`src/rtl/dff_bank_rr_arbiter.sv`:
```
// Round-robin arbiter and write sequencer for a shared WIDTH-bit register.
// One requester owns the register at a time. A tenure lasts at most MAX_HOLD
// cycles, and only the owner's write strobe loads its data slice.
module dff_bank_rr_arbiter #(
  parameter int unsigned N_REQ    = 4,
  parameter int unsigned WIDTH    = 8,
  parameter int unsigned MAX_HOLD = 4
) (
  input  logic                   clk,
  input  logic                   rst,
  input  logic [N_REQ-1:0]       req,
  input  logic [N_REQ-1:0]       we,
  input  logic [N_REQ*WIDTH-1:0] wdata,
  output logic [N_REQ-1:0]       gnt,
  output logic [WIDTH-1:0]       q,
  output logic                   upd,
  output logic                   busy
);

  localparam int unsigned IW = (N_REQ > 1) ? $clog2(N_REQ) : 1;
  localparam int unsigned HW = $clog2(MAX_HOLD + 1);

  typedef enum logic {IDLE, GRANT} state_t;

  state_t          state;
  logic [IW-1:0]   ptr;
  logic [IW-1:0]   own;
  logic [HW-1:0]   hold_cnt;

  logic [IW-1:0]   nxt_own;
  logic [IW-1:0]   scan_start;
  logic [IW-1:0]   win;
  logic [N_REQ-1:0] win_oh;
  logic            found;
  logic            release_now;

  // Pick the next owner: scan from ptr when idle, or from owner+1 on release,
  // so the current owner is naturally the lowest priority.
  always_comb begin
    nxt_own     = (own == IW'(N_REQ - 1)) ? '0 : own + IW'(1);
    scan_start  = (state == GRANT) ? nxt_own : ptr;
    found       = 1'b0;
    win         = '0;
    for (int unsigned k = 0; k < N_REQ; k++) begin
      int unsigned idx;
      idx = (32'(scan_start) + k) % N_REQ;
      if (!found && req[IW'(idx)]) begin
        found = 1'b1;
        win   = IW'(idx);
      end
    end
    win_oh      = '0;
    win_oh[win] = 1'b1;
    release_now = !req[own] || (hold_cnt == HW'(MAX_HOLD));
  end

  // Arbitration FSM, tenure counter and the shared data register.
  always_ff @(posedge clk) begin
    if (rst) begin
      state    <= IDLE;
      gnt      <= '0;
      q        <= '0;
      upd      <= 1'b0;
      ptr      <= '0;
      own      <= '0;
      hold_cnt <= '0;
    end else begin
      upd <= 1'b0;
      case (state)
        IDLE: begin
          if (found) begin
            gnt      <= win_oh;
            own      <= win;
            hold_cnt <= HW'(1);
            state    <= GRANT;
          end
        end
        GRANT: begin
          if (we[own]) begin
            q   <= wdata[own*WIDTH +: WIDTH];
            upd <= 1'b1;
          end
          if (release_now) begin
            // Hand off directly to the next winner; a sole requester that
            // times out wins again and keeps its grant without a gap.
            ptr <= nxt_own;
            if (found) begin
              gnt      <= win_oh;
              own      <= win;
              hold_cnt <= HW'(1);
            end else begin
              gnt      <= '0;
              hold_cnt <= '0;
              state    <= IDLE;
            end
          end else begin
            hold_cnt <= hold_cnt + HW'(1);
          end
        end
        default: state <= IDLE;
      endcase
    end
  end

  assign busy = |gnt;

endmodule

```
`config.mk`:
```
export PLATFORM = asap7
export DESIGN_NAME = dff_bank_rr_arbiter
export DESIGN_NICKNAME = d
export VERILOG_FILES = /design/src/rtl/dff_bank_rr_arbiter.sv
export SDC_FILE = /design/constraint.sdc
export NUM_CORES = 1
export LEC_CHECK = 0
export BUFFER_PORTS_ARGS = -buffer_cell BUFx2_ASAP7_75t_R
export CAP_MARGIN = 20
export CORE_MARGIN = 1
export CORE_UTILIZATION = 52
export CORNER = TC
export CTS_CLUSTER_SIZE = 8
export DETAILED_ROUTE_END_ITERATION = 10
export PLACE_DENSITY = 0.81
export SYNTH_ARGS = -nofsm -noshare
export SYNTH_HDL_FRONTEND = slang
export SYNTH_SLANG_ARGS = --single-unit
```
`constraint.sdc`:
```
# times in ps, capacitances in fF
create_clock -name clk -period 305 [get_ports clk]
set_input_delay 45.75 -clock clk [delete_from_list [all_inputs] [get_ports clk]]
set_output_delay 45.75 -clock clk [all_outputs]
set_load 0.5 [all_outputs]
```
==> impl_metrics.json <==
{
  "outcome": "completed",
  "hold_viol": 0,
  "die_x_um": 8.626,
  "io_buffers": 55,
  "synth-seq-cells": 21,
  "cp_slowest_cell": "DFFHQNx1",
  "postCtsSetupRepairBufs": 0,
  "power_density_nw_per_um2": 10040,
  "place_ws_ps": 20.97,
  "syn_inst": 207,
  "busiest_layer": "M2",
  "required_ps": 341,
  "hpwl_um": 356.8,
  "syn_area_um2": 22.83,
  "yosys.area.top_type": "DFFHQNx1",
  "holdPathStages": 2,
  "grt.m2_usage": 0.1577,
  "cts_resized": 0,
  "drt-total-wl_um": 434,
  "cts.htree.levels": 1,
  "synth_area_leaders": "DFFHQNx1 27%, OA211x2 12%, NAND2x1 10%",
  "cts.clk_slew.worst_paths_ps": 38,
  "m4_usage": 0.02504,
  "die_h_um": 8.626,
  "drtIter0Drc": 30,
  "vias": 1834,
  "drv_cap": 0,
  "worstMarginPinSlew_ps": 77.11,
  "min_period_ps": 294.8,
  "dpl-instance-area_um2": 27.25,
  "die-area_um2": 74.41,
  "fin_nets": 300,
  "skew_ps": 3.790,
  "drtPass1Iterations": 3,
  "layout_common_cells": "58 x BUFx2, 46 x INVx1, 27 x NAND2x1",
  "power_frac_seq": 0.389,
  "grt_pass1_vias": 1741,
  "wire_per_inst_um": 1.423,
  "cts_buffers": 3,
  "layout-drive-gt1-share": 0.4358,
  "path_cells": "BUFx10 -> NAND2x1 -> OA211x2 -> OR3x1 -> BUFx3 -> AOI211x1",
  "grt_max_degree": 39,
  "irDropWorstVdd_mv": 3.012,
  "end_kind": "flop",
  "ant_nets": 0,
  "m3_usage": 0.1418,
  "clock_sinks": 21,
  "yosysWarnings": 1,
  "synth_nets": 249,
  "yosysSeqAreaShare": 0.2682,
  "fin_area_um2": 27.67,
  "grt_usage": 0.07529,
  "rr_worst_depth": 6,
  "fmax_mhz": 3392,
  "grt_pass1_wl_um": 739,
  "drc_errors": 0,
  "hold_buffers": 0,
  "p_comb_frac": 0.432,
  "gp_congestion": 0.4966,
  "core_um2": 42.69,
  "io_pins": 56,
  "max-clock-path-buffers": 2,
  "synth_top_area_frac": 0.2682,
  "avgSynthCellArea_um2": 0.1103,
  "reg2reg_slack_ps": 10,
  "overflow": 0,
  "p_sw_frac": 0.3333,
  "antenna_cells": 0,
  "crit_path_start_kind": "flop",
  "syn_to_final_growth_pct": 21.20,
  "cpPeakStageDelay_ps": 89,
  "rows": 24,
  "p_leak_nw": 22.46,
  "layout_setup_ws_ps": 10.17,
  "crit_type": "flop to flop",
  "cts-root-buf": "BUFx2",
  "setup_viol": 0,
  "clkLatencyLatePin_ps": 48,
  "pwr-share-clk": 0.179,
  "finalMaxSlewViolations": 0,
  "switchingPower_mw": 0.09258,
  "hold_path.class": "primary input to flop",
  "start_util": 0.5348,
  "p_int_mw": 0.1851,
  "cp_max_fo": 38,
  "max_slew_margin": 0.7590,
  "setup_tns_ps": 0,
  "finish.utilization": 0.6482,
  "grt_setup_unrepaired": "false",
  "final_common_cell": "BUFx2",
  "p_total_mw": 0.2777,
  "vias_per_cell": 6.013,
  "crit_arrival_ps": 331,
  "cts_tree": "built",
  "ys_types": 25,
  "period_share": 0.9667
}
-- worst max-delay path, delay by kind of cell, from the launching register on --
kind | cells | cell delay (ps)
buffers and inverters | 2 | 81
flip-flops | 1 | 89
AO/OA/AOI/OAI | 2 | 53
AND/OR/NAND/NOR | 2 | 50
-- layout make-up --
| class | instances | area (µm²) |
|---|---|---|
| clock buffer | 4 | 0.4228 |
| fill | 274 | 15.02 |
| inverter | 47 | 2.070 |
| multi-input combinational | 127 | 13.27 |
| sequential | 21 | 6.124 |
| tap | 48 | 1.400 |
| timing repair buffer | 58 | 4.389 |
-- state kept, by name, indices dropped and copies added (netlist names) --
register	cells
gnt	4
hold_cnt	3
own	2
ptr	2
q	8
state	1
upd	1
-- metrics by stage --
stage	cells	hold WS, ps
floorplan	207	56.31
CTS	305	27.89
finish	305	28.30
detailed placement	301	57.99
global placement	301	58.00
global route	305	26.56
-- metal layers --
layer  vias to the layer above  share of wire  routed length, µm
M1                         787              -                  -
M2                         921           0.38                163
M3                          90           0.45                194
M4                          36          0.088                 38
M5                           0          0.085                 37
M6                           0              0                  0
M7                           -              0                  0
-- power groups by stage --
stage | Sequential [mW] | Combinational, mW | Clock [mW]
floorplan | 0.108 | 0.104 | 0
global placement | 0.112 | 0.120 | 0
detailed placement | 0.112 | 0.120 | 0
CTS | 0.108 | 0.120 | 0.0506
global route | 0.109 | 0.126 | 0.0536
finish | 0.108 | 0.120 | 0.0498
-- cells by family after synthesis --
family	Yosys count	share of synthesized area
xor+xnor	1	0.007663
simple gates	61	0.2363
buf+inv	59	0.1507
flops	21	0.2682
compound gates	65	0.3372
-- cells in the mapped netlist --
cell type	count
BUFx2	6
DFFHQNx1	21
OA211x2	24
BUFx12f	2
BUFx4f	2
AO21x1	9
AO32x1	3
INVx1	46
NAND2x1	27
AOI21x1	1
NOR2x1	7
AO22x1	1
AND4x1	3
XOR2x1	1
OAI22x1	2
OR3x1	7
OR2x2	3
INVx2	1
BUFx3	2
AND3x1	6
OR4x1	1
OAI21x1	1
AOI211x1	9
AND2x2	7
OA21x2	15
-- worst paths after layout --
| kind | from | to |
|---|---|---|
| worst max register to register | own[1] | q[3] |
| worst min-delay path | rst | q[4] |
| worst min register to register | q[2] | q[2] |
| worst max-delay path | own[1] | q[3] |
(Power assumes the default switching activity.)
